==> src/rtl/rvcpu_pkg.sv <==
// Shared types and defaults for the RVCPU memory arbiter slice.
package rvcpu_pkg;

  localparam int AW_DEF       = 32;
  localparam int DW_DEF       = 32;
  localparam int MAX_WAIT_DEF = 4;

  // Which port the read data returning next cycle belongs to.
  typedef enum logic [1:0] {
    OWN_NONE = 2'd0,
    OWN_IF   = 2'd1,
    OWN_D    = 2'd2
  } owner_e;

endpackage

==> src/rtl/rvcpu_arb_pick.sv <==
// Combinational priority pick between fetch and data requests.
// Data normally wins a tie; force_if hands the tie to fetch instead.
module rvcpu_arb_pick (
  input  logic if_req,
  input  logic d_req,
  input  logic force_if,
  output logic if_gnt,
  output logic d_gnt
);

  // One-hot grant: at most one of if_gnt/d_gnt is ever high.
  always_comb begin
    if_gnt = 1'b0;
    d_gnt  = 1'b0;
    if (if_req && (!d_req || force_if)) begin
      if_gnt = 1'b1;
    end else if (d_req) begin
      d_gnt = 1'b1;
    end
  end

endmodule

==> src/rtl/rvcpu_mem_arbiter.sv <==
// Shares one single-port synchronous RAM (1-cycle read latency) between
// the instruction-fetch port and the load/store port.
//
// Handshake: a port raises *_req with its address/data stable; the request
// is accepted in the same cycle *_gnt is high (req & gnt = transfer). The
// requester must hold its fields until that cycle, or may drop req before
// it. For a granted read, *_rvalid is high for exactly one cycle on the
// following cycle with *_rdata valid; there is no backpressure on rvalid.
module rvcpu_mem_arbiter
  import rvcpu_pkg::*;
#(
  parameter int AW       = AW_DEF,
  parameter int DW       = DW_DEF,
  parameter int MAX_WAIT = MAX_WAIT_DEF
) (
  input  logic            clk,
  input  logic            rst,
  input  logic            if_req,
  input  logic [AW-1:0]   if_addr,
  output logic            if_gnt,
  output logic            if_rvalid,
  output logic [DW-1:0]   if_rdata,
  input  logic            d_req,
  input  logic            d_we,
  input  logic [DW/8-1:0] d_be,
  input  logic [AW-1:0]   d_addr,
  input  logic [DW-1:0]   d_wdata,
  output logic            d_gnt,
  output logic            d_rvalid,
  output logic [DW-1:0]   d_rdata,
  output logic            mem_en,
  output logic [DW/8-1:0] mem_we,
  output logic [AW-3:0]   mem_addr,
  output logic [DW-1:0]   mem_wdata,
  input  logic [DW-1:0]   mem_rdata,
  output logic [31:0]     perf_conflicts,
  output owner_e          dbg_owner
);

  localparam logic [3:0] MAX_WAIT_C = 4'(MAX_WAIT);

  owner_e     owner_q;
  owner_e     owner_d;
  logic [3:0] starve_cnt;
  logic       if_req_ok;
  logic       d_req_ok;
  logic       force_if;

  // Byte-offset bits do not select anything in a word-wide memory.
  logic unused_addr_lsbs;
  assign unused_addr_lsbs = ^{if_addr[1:0], d_addr[1:0]};

  // Nothing is granted while reset is held.
  assign if_req_ok = if_req & ~rst;
  assign d_req_ok  = d_req & ~rst;
  assign force_if  = (starve_cnt == MAX_WAIT_C);

  rvcpu_arb_pick u_pick (
    .if_req   (if_req_ok),
    .d_req    (d_req_ok),
    .force_if (force_if),
    .if_gnt   (if_gnt),
    .d_gnt    (d_gnt)
  );

  // Route the winner onto the memory port; idle drives all zeros.
  always_comb begin
    mem_en    = if_gnt | d_gnt;
    mem_we    = '0;
    mem_addr  = '0;
    mem_wdata = '0;
    if (if_gnt) begin
      mem_addr = if_addr[AW-1:2];
    end else if (d_gnt) begin
      mem_addr  = d_addr[AW-1:2];
      mem_wdata = d_wdata;
      if (d_we) begin
        mem_we = d_be;
      end
    end
  end

  // Owner register: remembers who issued the read now in flight.
  always_ff @(posedge clk) begin
    if (rst) begin
      owner_q <= OWN_NONE;
    end else begin
      owner_q <= owner_d;
    end
  end

  // Next owner: reader of this cycle's grant, NONE for stores and idle.
  always_comb begin
    owner_d = OWN_NONE;
    if (if_gnt) begin
      owner_d = OWN_IF;
    end else if (d_gnt && !d_we) begin
      owner_d = OWN_D;
    end
  end

  // A read caught by reset is dropped, so rvalid is masked during reset.
  assign if_rvalid = (owner_q == OWN_IF) & ~rst;
  assign d_rvalid  = (owner_q == OWN_D) & ~rst;
  assign if_rdata  = mem_rdata;
  assign d_rdata   = mem_rdata;
  assign dbg_owner = owner_q;

  // Starvation counter: consecutive cycles fetch waited behind data.
  always_ff @(posedge clk) begin
    if (rst) begin
      starve_cnt <= '0;
    end else if (!if_req || if_gnt) begin
      starve_cnt <= '0;
    end else if (starve_cnt != MAX_WAIT_C) begin
      starve_cnt <= starve_cnt + 4'd1;
    end
  end

  // Conflict counter: cycles with both ports requesting, saturating.
  always_ff @(posedge clk) begin
    if (rst) begin
      perf_conflicts <= '0;
    end else if (if_req && d_req && (perf_conflicts != 32'hFFFF_FFFF)) begin
      perf_conflicts <= perf_conflicts + 32'd1;
    end
  end

endmodule
==> config.mk <==
export PLATFORM = asap7
export DESIGN_NAME = rvcpu_mem_arbiter
export DESIGN_NICKNAME = d
export VERILOG_FILES = /design/src/rtl/rvcpu_pkg.sv /design/src/rtl/rvcpu_arb_pick.sv /design/src/rtl/rvcpu_mem_arbiter.sv
export SDC_FILE = /design/constraint.sdc
export NUM_CORES = 1
export LEC_CHECK = 0
export BUFFER_PORTS_ARGS = -buffer_cell BUFx2_ASAP7_75t_R
export CORE_ASPECT_RATIO = 1.4
export CORE_MARGIN = 0.75
export CORE_UTILIZATION = 43
export CORNER = BC
export DETAILED_ROUTE_END_ITERATION = 10
export GPL_TIMING_DRIVEN = 0
export PLACE_DENSITY = 0.95
export SYNTH_ARGS = -nofsm -noshare
export SYNTH_HDL_FRONTEND = slang
export SYNTH_SLANG_ARGS = --single-unit
==> constraint.sdc <==
# times in ps, capacitances in fF
create_clock -name clk -period 290 [get_ports clk]
set_input_delay 14.5 -clock clk [delete_from_list [all_inputs] [get_ports clk]]
set_output_delay 14.5 -clock clk [all_outputs]
set_load 0.5 [all_outputs]
* Word-level counts from Yosys, hierarchy flattened
Cells that the tools add are included.
Storage, ports and cells: input port bits 137, register bits 38
Cells by class: bitwise operators 6, reduce and logical (&&, ||, !) cells 11, equal/unequal tests 5, muxes and demuxes 12, $add $sub $neg 2
Operator list (count):
- 32-bit 2-to-1 mux | 2
- 30-bit 2-to-1 mux | 2
- 32-bit by 1-bit adder with 32-bit output (second input constant) | 1
- 32-bit inequality test (second input constant) | 1
- 4-bit 2-to-1 mux | 3
- 4-bit by 1-bit adder with 4-bit output (second input constant) | 1
- 1-bit bitwise AND | 4
- 4-bit by 3-bit == test with 1-bit output (second input constant) | 1
- 1-bit logical AND | 4
- 1-bit 2-to-1 mux | 4
- 4-bit by 3-bit inequality test with 1-bit output (second input constant) | 1
- 2-bit OR reduction | 2
- 1-bit logical NOT | 3
- 2-bit by 1-bit == test with 1-bit output (second input constant) | 1
- 2-bit == test (second input constant) | 1
- 1-bit logical OR | 2
- 2-bit 2-to-1 mux | 1
- 1-bit NOT | 1
- 1-bit bitwise OR | 1

* Longest topological paths before layout
Gate-level depths: netlist (run 1).
depth after elaboration 9, depth in mapped cells 8, mapped depth without buffers 5

* Modules after synthesis
A second synthesis (run 1) with hierarchy kept.
Second synthesis, totals: cell total of the unflattened synthesis 375, area total of the unflattened synthesis 42.049 µm²
Modules (own cells, without submodules):
- rvcpu_mem_arbiter | seq. area each 11.081 µm², times used 1, area each 41.772 µm², cells each 372
- rvcpu_arb_pick | seq. area each 0.000 µm², times used 1, area each 0.277 µm², cells each 3

* Worst setup path before layout (run 1)
No wires, ideal clock.
path type flip-flop to flip-flop, start point register perf_conflicts[2], end point register perf_conflicts[25], cell stages (with the launch flop) 7, required time 274.9 ps, setup slack 82.3 ps, arrival time 192.6 ps, cell sequence DFFHQNx1 -> OR4x1 -> NOR2x1 -> AND4x2 -> BUFx3 -> AND5x1 -> AO21x1
Between the ends: longest elaborated chain between the ends 2, elaborated cells between the ends (all ways) 3, classes of those cells 1 x add/sub; 1 x eq/ne; 1 x reduce/logical
RTL lines:
- start: declaration | line rvcpu_mem_arbiter.sv:36 | output logic [31:0] perf_conflicts,
- start signal: assignment | line rvcpu_mem_arbiter.sv:125 | perf_conflicts <= perf_conflicts + 32'd1;
- branches (longest 2 deep; another with 32-bit by 1-bit adder with 32-bit output)
Parallel ways; which one is timed is not known. A chain may end at the register's enable or synchronous reset.

* Worst setup path after layout (run 1)
start point register starve_cnt[0], end point output mem_wdata[21]
Between the ends: longest elaborated chain between the ends 6, elaborated cells between the ends (all ways) 7, classes of those cells 1 x eq/ne; 4 x mux; 2 x reduce/logical
RTL lines:
- start: declaration | line rvcpu_mem_arbiter.sv:44 | logic [3:0] starve_cnt;
- start signal: assignment | line rvcpu_mem_arbiter.sv:116 | starve_cnt <= starve_cnt + 4'd1;
- 4-bit by 3-bit == test with 1-bit output (*) | line rvcpu_mem_arbiter.sv:56 | assign force_if = (starve_cnt == MAX_WAIT_C);
- 1-bit logical OR (*) | line rvcpu_arb_pick.sv:15 | if (if_req && (!d_req || force_if)) begin
- 1-bit logical AND (*) | line rvcpu_arb_pick.sv:15
- 1-bit 2-to-1 mux | line rvcpu_arb_pick.sv:15
- 32-bit 2-to-1 mux | line rvcpu_mem_arbiter.sv:74 | end else if (d_gnt) begin
- 32-bit 2-to-1 mux (*) | line rvcpu_mem_arbiter.sv:72 | if (if_gnt) begin
- end: declaration | line rvcpu_mem_arbiter.sv:34 | output logic [DW-1:0] mem_wdata,
Every way passes the cells marked *; elsewhere a longest branch is shown, timed or not.

==> flow_metrics.env, run 1 <==
export IMPL_postCtsSetupBuffers=0
export IMPL_setup_viol_count_final=0
export IMPL_synth_flop_cell="DFFHQNx1"
export IMPL_cts_tree="built"
export IMPL_comb_power_share=0.283
export IMPL_p_sw_frac=0.243
export IMPL_max_cap_violations=0
export IMPL_crit_path_top_delay_cell="DFFHQNx1"
export IMPL_drt_iter0_markers=90
export IMPL_fin_skew_ps=3.12
export IMPL_reg2reg_depth=6
export IMPL_p_per_area_nw_per_um2=7260
export IMPL_seqPwrFrac=0.416
export IMPL_initial_utilization=0.440
export IMPL_p_int_mw=0.363
export IMPL_crit_path_cell_trace="AND4x1, OA211x2, NOR2x1, BUFx2, BUFx2, AND2x2, BUFx2"
export IMPL_min_period_over_period=0.929
export IMPL_syn_cell_area_um2=43.0
export IMPL_placed_area_um2=65.0
export IMPL_tns_ps=0
export IMPL_clock_fmax_mhz=3710
export IMPL_whs_ps=1.07
export IMPL_grt_max_degree=12
export IMPL_wire_per_inst_um=2.20
export IMPL_grt_pass1_wl_um=2420
export IMPL_critical_path_class="reg -> out"
export IMPL_layout_common_cells="BUFx2, INVx1, AND2x2, DFFHQNx1, AO22x1"
export IMPL_layout_drive_gt1_share=0.675
export IMPL_worst_path_buf_inv=3
export IMPL_cts_resized_gates=0
export IMPL_place_ws_ps=65.9
export IMPL_track_usage=0.144
export IMPL_ys_warn_count=1
export IMPL_wirelength_um=1640
export IMPL_critPathTopFamily="simple AND/OR/NAND/NOR gates"
export IMPL_synth_seq_cells=38
export IMPL_finalHoldViolations=0
export IMPL_p_total_mw=0.480
export IMPL_die_x_um=9.95
export IMPL_cpPeakStageDelay_ps=51
export IMPL_final_common_cell="BUFx2"
export IMPL_layout_min_cycle_time_ps=269
export IMPL_ys_seq_area_frac=0.258
export IMPL_cp_start_kind="flip-flop"
export IMPL_cts_inserted_buffers=5
export IMPL_syn_to_final_growth_pct=53.7
export IMPL_worst_slew_pin_transition_ps=44.7
export IMPL_synth_top_area_frac=0.258
export IMPL_syn_nets=521
export IMPL_htree_levels=2
export IMPL_numClockSinks=38
export IMPL_worstPathArrival_ps=255
export IMPL_status="complete, no violations"
export IMPL_clk_transition_reported_paths_ps=19
export IMPL_postLayoutSetupSlackWorst_ps=20.5
export IMPL_yosys_area_top_type="DFFHQNx1"
export IMPL_fp_dieH_um=13.3
export IMPL_leakagePower_nw=41.6
export IMPL_antenna_cells_inserted=0
export IMPL_cts_max_path_buffers=2
export IMPL_clock_root_buffer="BUFx4"
export IMPL_maxSlewHeadroom=0.860
export IMPL_cp_end_kind="primary output"
export IMPL_clk_latency_ps=43
export IMPL_io_buffers=267
export IMPL_num_io_pins=306
export IMPL_finalNetCount=798
export IMPL_ant_nets=0
export IMPL_ys_types=34
export IMPL_final_area_um2=66.1
export IMPL_maxSlewViolCount=0
export IMPL_syn_inst=384
export IMPL_first_pass_iters=4
export IMPL_grt_pass1_vias=4706
export IMPL_coreArea_um2=97.8
export IMPL_dieArea_um2=133
export IMPL_path_depth=7
export IMPL_cp_max_fo=10
export IMPL_p_clk_frac=0.301
export IMPL_gr_total_overflow=0
export IMPL_cts_hold_buffers=3
export IMPL_syn_area_per_cell_um2=0.112
export IMPL_rows=43
export IMPL_rsz0062_at_grt="false"
export IMPL_drc_errors=0
export IMPL_peakVddDrop_mv=3.43
export IMPL_synthArstFlopShare=0
export IMPL_path_common_cell="BUFx2"
export IMPL_hpwl_um=1420
export IMPL_p_switching_mw=0.116
export IMPL_vias_per_cell=6.56
export IMPL_via_count=4908
export IMPL_synthTopCellsByArea="DFFHQNx1, BUFx2, AO22x1"
export IMPL_cp_required_ps=276
export IMPL_hold_depth=3
export IMPL_place_gp_congestion=0.576
export IMPL_hold_class="in -> reg"
==> power groups by stage <==
stage               registers, mW  clock network (mW)  logic (mW)
floorplan                   0.207                   0      0.0556
global placement            0.207                   0       0.134
detailed placement          0.207                   0       0.135
CTS                         0.200               0.143       0.136
global route                0.199               0.150       0.142
finish                      0.199               0.145       0.136
==> final cells by class <==
class	count	area [um2]
Buffer	87	6.65
Clock buffer	8	0.933
Fill cell	521	31.7
Inverter	39	1.76
Multi-Input combinational cell	220	23.5
Sequential cell	38	11.1
Tap cell	86	2.51
Timing Repair Buffer	270	19.7
==> registers in the layout, indices dropped and copies added, names as in the netlist <==
name,flops
starve_cnt,4
perf_conflicts,32
dbg_owner,2
==> final timing paths <==
kind / slack, ps / startpoint / endpoint
max: 21 / starve_cnt[0] / mem_wdata[21]
min reg2reg: 46 / perf_conflicts[13] / perf_conflicts[13]
min: 1 / rst / perf_conflicts[15]
max reg2reg: 68 / perf_conflicts[2] / perf_conflicts[25]
==> logic make-up (layout without fill, tap and decap cells) <==
family,count (synthesis),in the layout,share of synthesized area
AO/OA/AOI/OAI,79,79,0.226
flip-flops,38,38,0.258
AND/OR/NAND/NOR,137,137,0.306
buffers and inverters,126,404,0.196
XOR/XNOR,4,4,0.0149
==> metal layers <==
metal	up-vias	track usage	wire length (um)	part of all wire
M7	-	0	0	0
M6	0	0	0	0
M5	0	0.0576	117	0.071
M4	140	0.105	337	0.20
M3	544	0.270	703	0.43
M2	2392	0.277	486	0.30
M1	1832	-	-	-
==> synthesized netlist by cell type, types with 2 or more instances <==
library cell and count:
OR2x2 6, AO31x2 2, DFFHQNx1 38, OR4x2 4
OR5x1 8, AOI211x1 2, AND4x2 2, BUFx6f 3
AO21x1 13, OA21x2 7, AND4x1 5, NOR2x1 13
AO22x1 30, XOR2x2 2, OA211x2 12, BUFx2 78
OAI21x1 8, BUFx3 6, OR3x2 3, AND2x2 38
NOR3x1 4, AOI21x1 3, OR3x1 8, XNOR2x2 2
AND5x1 3, NAND2x1 4, INVx1 38, OR4x1 16
AND3x1 21
==> worst min-delay path: stages <==
cell and delay (ps):
BUFx2 10, BUFx3 20, AOI211x1 9
==> per-stage QoR <==
stage                     utilization  std cells
after global placement          0.665        737
after detailed placement        0.665        737
after CTS                       0.676        748
after global routing            0.676        748
final                           0.676        748
after floorplan                     -        384
Note: power is estimated with default switching activity, not from simulation.
==> inputs of run 2 (changes only) <==
Settings changed: ABC_AREA from default to 1, CORE_UTILIZATION 43 to 45.
==> run 2 against run 1 <==
Critical path type unchanged. Die area up 11%. First-iteration DRC count is 12% lower. Clock power shrank 12%. Non-clock buffer count did not move. Combinational power grew 13%. Critical endpoint is now mem_addr[8]. Register-to-register slack worse by 22 ps. Global-route usage rose by 0.40 points. Flip-flop and latch count unchanged. Sequential power hardly changed. Highest routed layer unchanged.
==> flow_metrics.env, run 2 <==
export IMPL_grt_pass1_vias=5170
export IMPL_max_cap_violations=0
export IMPL_hold_depth=4
export IMPL_leakagePower_nw=43.1
export IMPL_clock_fmax_mhz=3990
export IMPL_drt_iter0_markers=79
export IMPL_coreArea_um2=111
export IMPL_regMostFlops="perf_conflicts"
export IMPL_clk_latency_ps=43
export IMPL_ys_seq_area_frac=0.217
export IMPL_track_usage=0.148
export IMPL_wl_m4_um=355
export IMPL_rsz0062_at_grt="false"
export IMPL_syn_to_final_growth_pct=45.5
export IMPL_clk_transition_reported_paths_ps=19
export IMPL_cts_hold_buffers=3
export IMPL_status="complete, no violations"
export IMPL_fin_skew_ps=3.41
export IMPL_rows=46
export IMPL_ys_types=28
export IMPL_final_common_cell="BUFx2"
export IMPL_dieArea_um2=148
export IMPL_via_count=5251
export IMPL_p_per_area_nw_per_um2=6470
export IMPL_cp_max_fo=10
export IMPL_syn_inst=475
export IMPL_maxSlewHeadroom=0.783
export IMPL_grt_max_degree=13
export IMPL_cp_required_ps=276
export IMPL_postCtsSetupBuffers=0
export IMPL_wl_m3_um=851
export IMPL_ant_nets=0
export IMPL_syn_cell_area_um2=51.0
export IMPL_cp_end_kind="primary output"
export IMPL_post_synth_top_count_cell="BUFx2"
export IMPL_die_x_um=10.5
export IMPL_reg2reg_depth=9
export IMPL_synth_top_area_frac=0.217
export IMPL_crit_path_top_delay_cell="DFFHQNx1"
export IMPL_ys_warn_count=1
export IMPL_largest_reg_flops=32
export IMPL_synthArstFlopShare=0
export IMPL_place_gp_congestion=0.643
export IMPL_critical_path_class="reg -> out"
export IMPL_cp_start_kind="flip-flop"
export IMPL_cpPeakStageDelay_ps=42
export IMPL_layout_min_cycle_time_ps=250
export IMPL_drc_errors=0
export IMPL_first_pass_iters=4
export IMPL_numClockSinks=38
export IMPL_p_total_mw=0.480
export IMPL_tns_ps=0
export IMPL_cts_resized_gates=0
export IMPL_cts_max_path_buffers=2
export IMPL_hold_class="in -> reg"
export IMPL_layout_common_cells="BUFx2, NOR2x1, NAND2x1"
export IMPL_synth_seq_cells=38
export IMPL_cts_tree="built"
export IMPL_initial_utilization=0.458
export IMPL_maxSlewViolCount=0
export IMPL_clock_root_buffer="BUFx4"
export IMPL_min_period_over_period=0.863
export IMPL_finalNetCount=890
export IMPL_num_io_pins=306
export IMPL_wirelength_um=1820
export IMPL_fp_dieH_um=14.1
export IMPL_finalHoldViolations=0
export IMPL_hpwl_um=1630
export IMPL_grt_pass1_wl_um=2690
export IMPL_setup_viol_count_final=0
export IMPL_yosys_area_top_type="DFFHQNx1"
export IMPL_synth_flop_cell="DFFHQNx1"
export IMPL_cts_inserted_buffers=5
export IMPL_syn_area_per_cell_um2=0.107
export IMPL_drt_m2_wl_um=482
export IMPL_layout_drive_gt1_share=0.537
export IMPL_syn_nets=612
export IMPL_gr_total_overflow=0
export IMPL_crit_path_cell_trace="INVx1, NAND2x1, OAI21x1, NAND3x2, NAND2x1, INVx2, BUFx2, AO22x1, BUFx2"
export IMPL_synth_commonest_cells="BUFx2, NOR2x1, NAND2x1"
export IMPL_wire_per_inst_um=2.15
export IMPL_synthTopCellsByArea="DFFHQNx1, NOR2x1, BUFx2"
export IMPL_antenna_cells_inserted=0
export IMPL_worst_slew_pin_transition_ps=69.3
export IMPL_htree_levels=2
export IMPL_io_buffers=268
export IMPL_peakVddDrop_mv=3.08
export IMPL_worstPathArrival_ps=236
export IMPL_vias_per_cell=6.21
-- run 2: cell count changes after synthesis, moves of 10 or more --
cell / previous run / this run
OA211x2: 12 / 1
NOR2x1: 13 / 67
OR4x1: 16 / 1
INVx1: 38 / 48
OAI21x1: 8 / 18
AND3x1: 21 / 43
NAND2x1: 4 / 53
AND2x2: 38 / 14
AOI21x1: 3 / 22
-- run 2: worst max-delay path: cells and delay by family, from the launching register on --
kind | cells | cell delay, ps
flops | 1 | 42
simple gates | 3 | 43
buf+inv | 4 | 65
compound gates | 2 | 41
-- run 2: final timing paths --
kind / from / slack, ps / endpoint
worst min-delay path: rst / 4 / perf_conflicts[2]
worst min register to register: perf_conflicts[31] / 42 / perf_conflicts[31]
worst max-delay path: starve_cnt[2] / 40 / mem_addr[8]
worst max register to register: perf_conflicts[4] / 47 / perf_conflicts[21]
-- run 2: cells by family after synthesis --
logic type	count (synthesis)	synth area share
compound gates	88	0.202
xor+xnor	7	0.0220
simple gates	205	0.387
flops	38	0.217
buf+inv	137	0.172
-- run 2: final cells by class --
type | count | area, um2
plain buffers | 86 | 6.47
multi-input cells | 300 | 31.1
flip-flops and latches | 38 | 11.1
well taps | 92 | 2.68
clock inverters | 2 | 0.146
clock buffers | 6 | 0.627
repair buffers | 271 | 19.8
inverters | 51 | 2.27
fillers | 575 | 37.1
-- run 2: routing by layer --
layer	up-vias	global-route usage	part of all wire
M5	0	0.0499	0.071
M3	528	0.309	0.47
M2	2527	0.260	0.26
M7	-	0	0
M4	167	0.102	0.20
M1	2029	-	-
M6	0	0	0
-- run 2: report_power, final --
part | total, mW | switching (mW) | internal, mW
registers | 0.200 | 0.00152 | 0.198
clock network | 0.127 | 0.0737 | 0.0534
logic | 0.153 | 0.0611 | 0.0919
total | 0.480 | 0.136 | 0.343
-- run 2: stage by stage --
stage	hold slack [ps]	utilization	instance area, um2	setup WS (ps)	std cells
2_1_floorplan	10.9	-	51.0	75.7	475
3_3_place_gp	29.6	0.657	73.2	56.1	835
3_5_place_dp	30.0	0.657	73.2	54.4	835
4_1_cts	4.98	0.666	74.2	38.5	846
5_1_grt	4.39	0.666	74.2	27.2	846
6_report	4.33	0.666	74.2	39.7	846
==> inputs of run 3 (changes only) <==
Settings changed: CTS_BUF_LIST from default to BUFx8_ASAP7_75t_R BUFx16f_ASAP7_75t_R.
==> run 3 against run 2 <==
Total power increased by 10%. Fmax increased by 2.9%. Utilization increased by 0.31 points. Critical endpoint unchanged. Global-route usage about the same. Final area increased by 0.47%. Clock-buffer cell count unchanged.
==> flow_metrics.env, run 3 (synthesized netlist as in run 2, its figures left out) <==
export IMPL_worst_path_buf_inv=4
export IMPL_whs_ps=1.95
export IMPL_postLayoutSetupSlackWorst_ps=46.7
export IMPL_place_gp_congestion=0.643
export IMPL_fin_cells=845
export IMPL_antenna_cells_inserted=0
export IMPL_cts_inserted_buffers=5
export IMPL_r2r_start="perf_conflicts[4]"
export IMPL_crit_path_cell_trace="INVx1, NAND2x1, OAI21x1, NAND3x2, NAND2x1, INVx2, BUFx2, AO22x1, BUFx2"
export IMPL_status="complete, no violations"
export IMPL_cts_hold_buffers=2
export IMPL_dieArea_um2=148
export IMPL_maxSlewHeadroom=0.792
export IMPL_r2r_slack_ps=49
export IMPL_ant_nets=0
export IMPL_critical_path_class="reg -> out"
export IMPL_numClockSinks=38
export IMPL_cts_resized_gates=0
export IMPL_rows=46
export IMPL_tns_ps=0
export IMPL_hold_class="in -> reg"
export IMPL_num_io_pins=306
export IMPL_grt_pass1_wl_um=2690
export IMPL_place_ws_ps=54.4
export IMPL_coreArea_um2=111
export IMPL_fin_skew_ps=3.12
export IMPL_maxSlewViolCount=0
export IMPL_syn_to_final_growth_pct=46.2
export IMPL_hp_start="d_we"
export IMPL_min_period_over_period=0.839
export IMPL_initial_utilization=0.458
export IMPL_grt_pass1_vias=5178
export IMPL_clk_latency_ps=38
export IMPL_cts_tree="built"
export IMPL_die_x_um=10.5
export IMPL_final_common_cell="BUFx2"
export IMPL_largest_reg_flops=32
export IMPL_reg2reg_depth=9
export IMPL_regMostFlops="perf_conflicts"
export IMPL_leakagePower_nw=43.5
export IMPL_min_to="dbg_owner[1]"
export IMPL_wirelength_um=1830
export IMPL_grt_max_degree=13
export IMPL_clock_root_buffer="BUFx8"
export IMPL_hpwl_um=1630
export IMPL_worst_slew_pin_transition_ps=66.7
export IMPL_drt_iter0_markers=59
export IMPL_hold_depth=3
export IMPL_rsz0062_at_grt="false"
export IMPL_cp_max_fo=10
export IMPL_setup_viol_count_final=0
export IMPL_p_total_mw=0.528
export IMPL_peakVddDrop_mv=3.99
export IMPL_via_count=5328
export IMPL_htree_levels=2
export IMPL_max_cap_violations=0
export IMPL_place_inst=835
export IMPL_postCtsSetupBuffers=0
export IMPL_reg2reg_to="perf_conflicts[21]"
export IMPL_first_pass_iters=2
export IMPL_worstPathArrival_ps=229
export IMPL_vias_per_cell=6.31
export IMPL_clk_transition_reported_paths_ps=12
export IMPL_layout_min_cycle_time_ps=243
export IMPL_layout_drive_gt1_share=0.537
export IMPL_gr_total_overflow=0
export IMPL_wire_per_inst_um=2.17
export IMPL_crit_path_top_delay_cell="DFFHQNx1"
export IMPL_cpPeakStageDelay_ps=40
export IMPL_cp_required_ps=276
export IMPL_layout_common_cells="BUFx2, NOR2x1, NAND2x1"
export IMPL_track_usage=0.148
export IMPL_clock_fmax_mhz=4110
export IMPL_cp_end_kind="primary output"
export IMPL_io_buffers=268
export IMPL_drc_errors=0
export IMPL_finalNetCount=889
export IMPL_finalHoldViolations=0
export IMPL_p_per_area_nw_per_um2=7090
export IMPL_cp_start_kind="flip-flop"
export IMPL_cts_max_path_buffers=2
export IMPL_fp_dieH_um=14.1
export IMPL_critPathTopFamily="buffers and inverters"
-- run 3: stage by stage --
| stage | util | instance area [um2] |
|---|---|---|
| final | 0.669 | 74.5 |
| after global routing | 0.669 | 74.5 |
| after CTS | 0.669 | 74.5 |
| after detailed placement | 0.657 | 73.2 |
| after global placement | 0.657 | 73.2 |
| after floorplan | - | 51.0 |
-- run 3: area by class of cell --
cell class	instances	area [um2]
buffer	86	6.47
sequential	38	11.1
fill	573	36.8
clock buffer	6	1.05
clock inverter	2	0.146
timing repair buffer	270	19.7
multi-input combinational	300	31.1
inverter	51	2.27
tap	92	2.68
-- run 3: where the power goes --
| group | leakage (nW) | internal (mW) | total [mW] | switching [mW] |
|---|---|---|---|---|
| Clock | 1.01 | 0.0971 | 0.175 | 0.0775 |
| Sequential | 6.26 | 0.199 | 0.201 | 0.00152 |
| Combinational | 36.2 | 0.0917 | 0.153 | 0.0611 |
-- run 3: worst max-delay path by stage --
stage	startpoint	to	depth (start not counted)	slack, ps
floorplan	perf_conflicts[4]	perf_conflicts[26]	9	76
global placement	perf_conflicts[4]	perf_conflicts[10]	9	56
detailed placement	perf_conflicts[4]	perf_conflicts[10]	9	54
CTS	starve_cnt[2]	mem_addr[8]	9	46
global route	starve_cnt[2]	mem_addr[8]	9	35
finish	starve_cnt[2]	mem_addr[8]	9	47
-- run 3: layer usage --
layer | vias up | wire length (um) | global-route usage
M1 | 2027 | - | -
M4 | 170 | 350 | 0.0983
M7 | - | 0 | 0
M2 | 2585 | 484 | 0.263
M5 | 4 | 130 | 0.0499
M3 | 542 | 864 | 0.311
M6 | 0 | 1 | 0
-- run 3: tightest hold or removal path, cell delays in order --
cell    delay, ps
BUFx2          10
BUFx2          16
NOR2x1          9
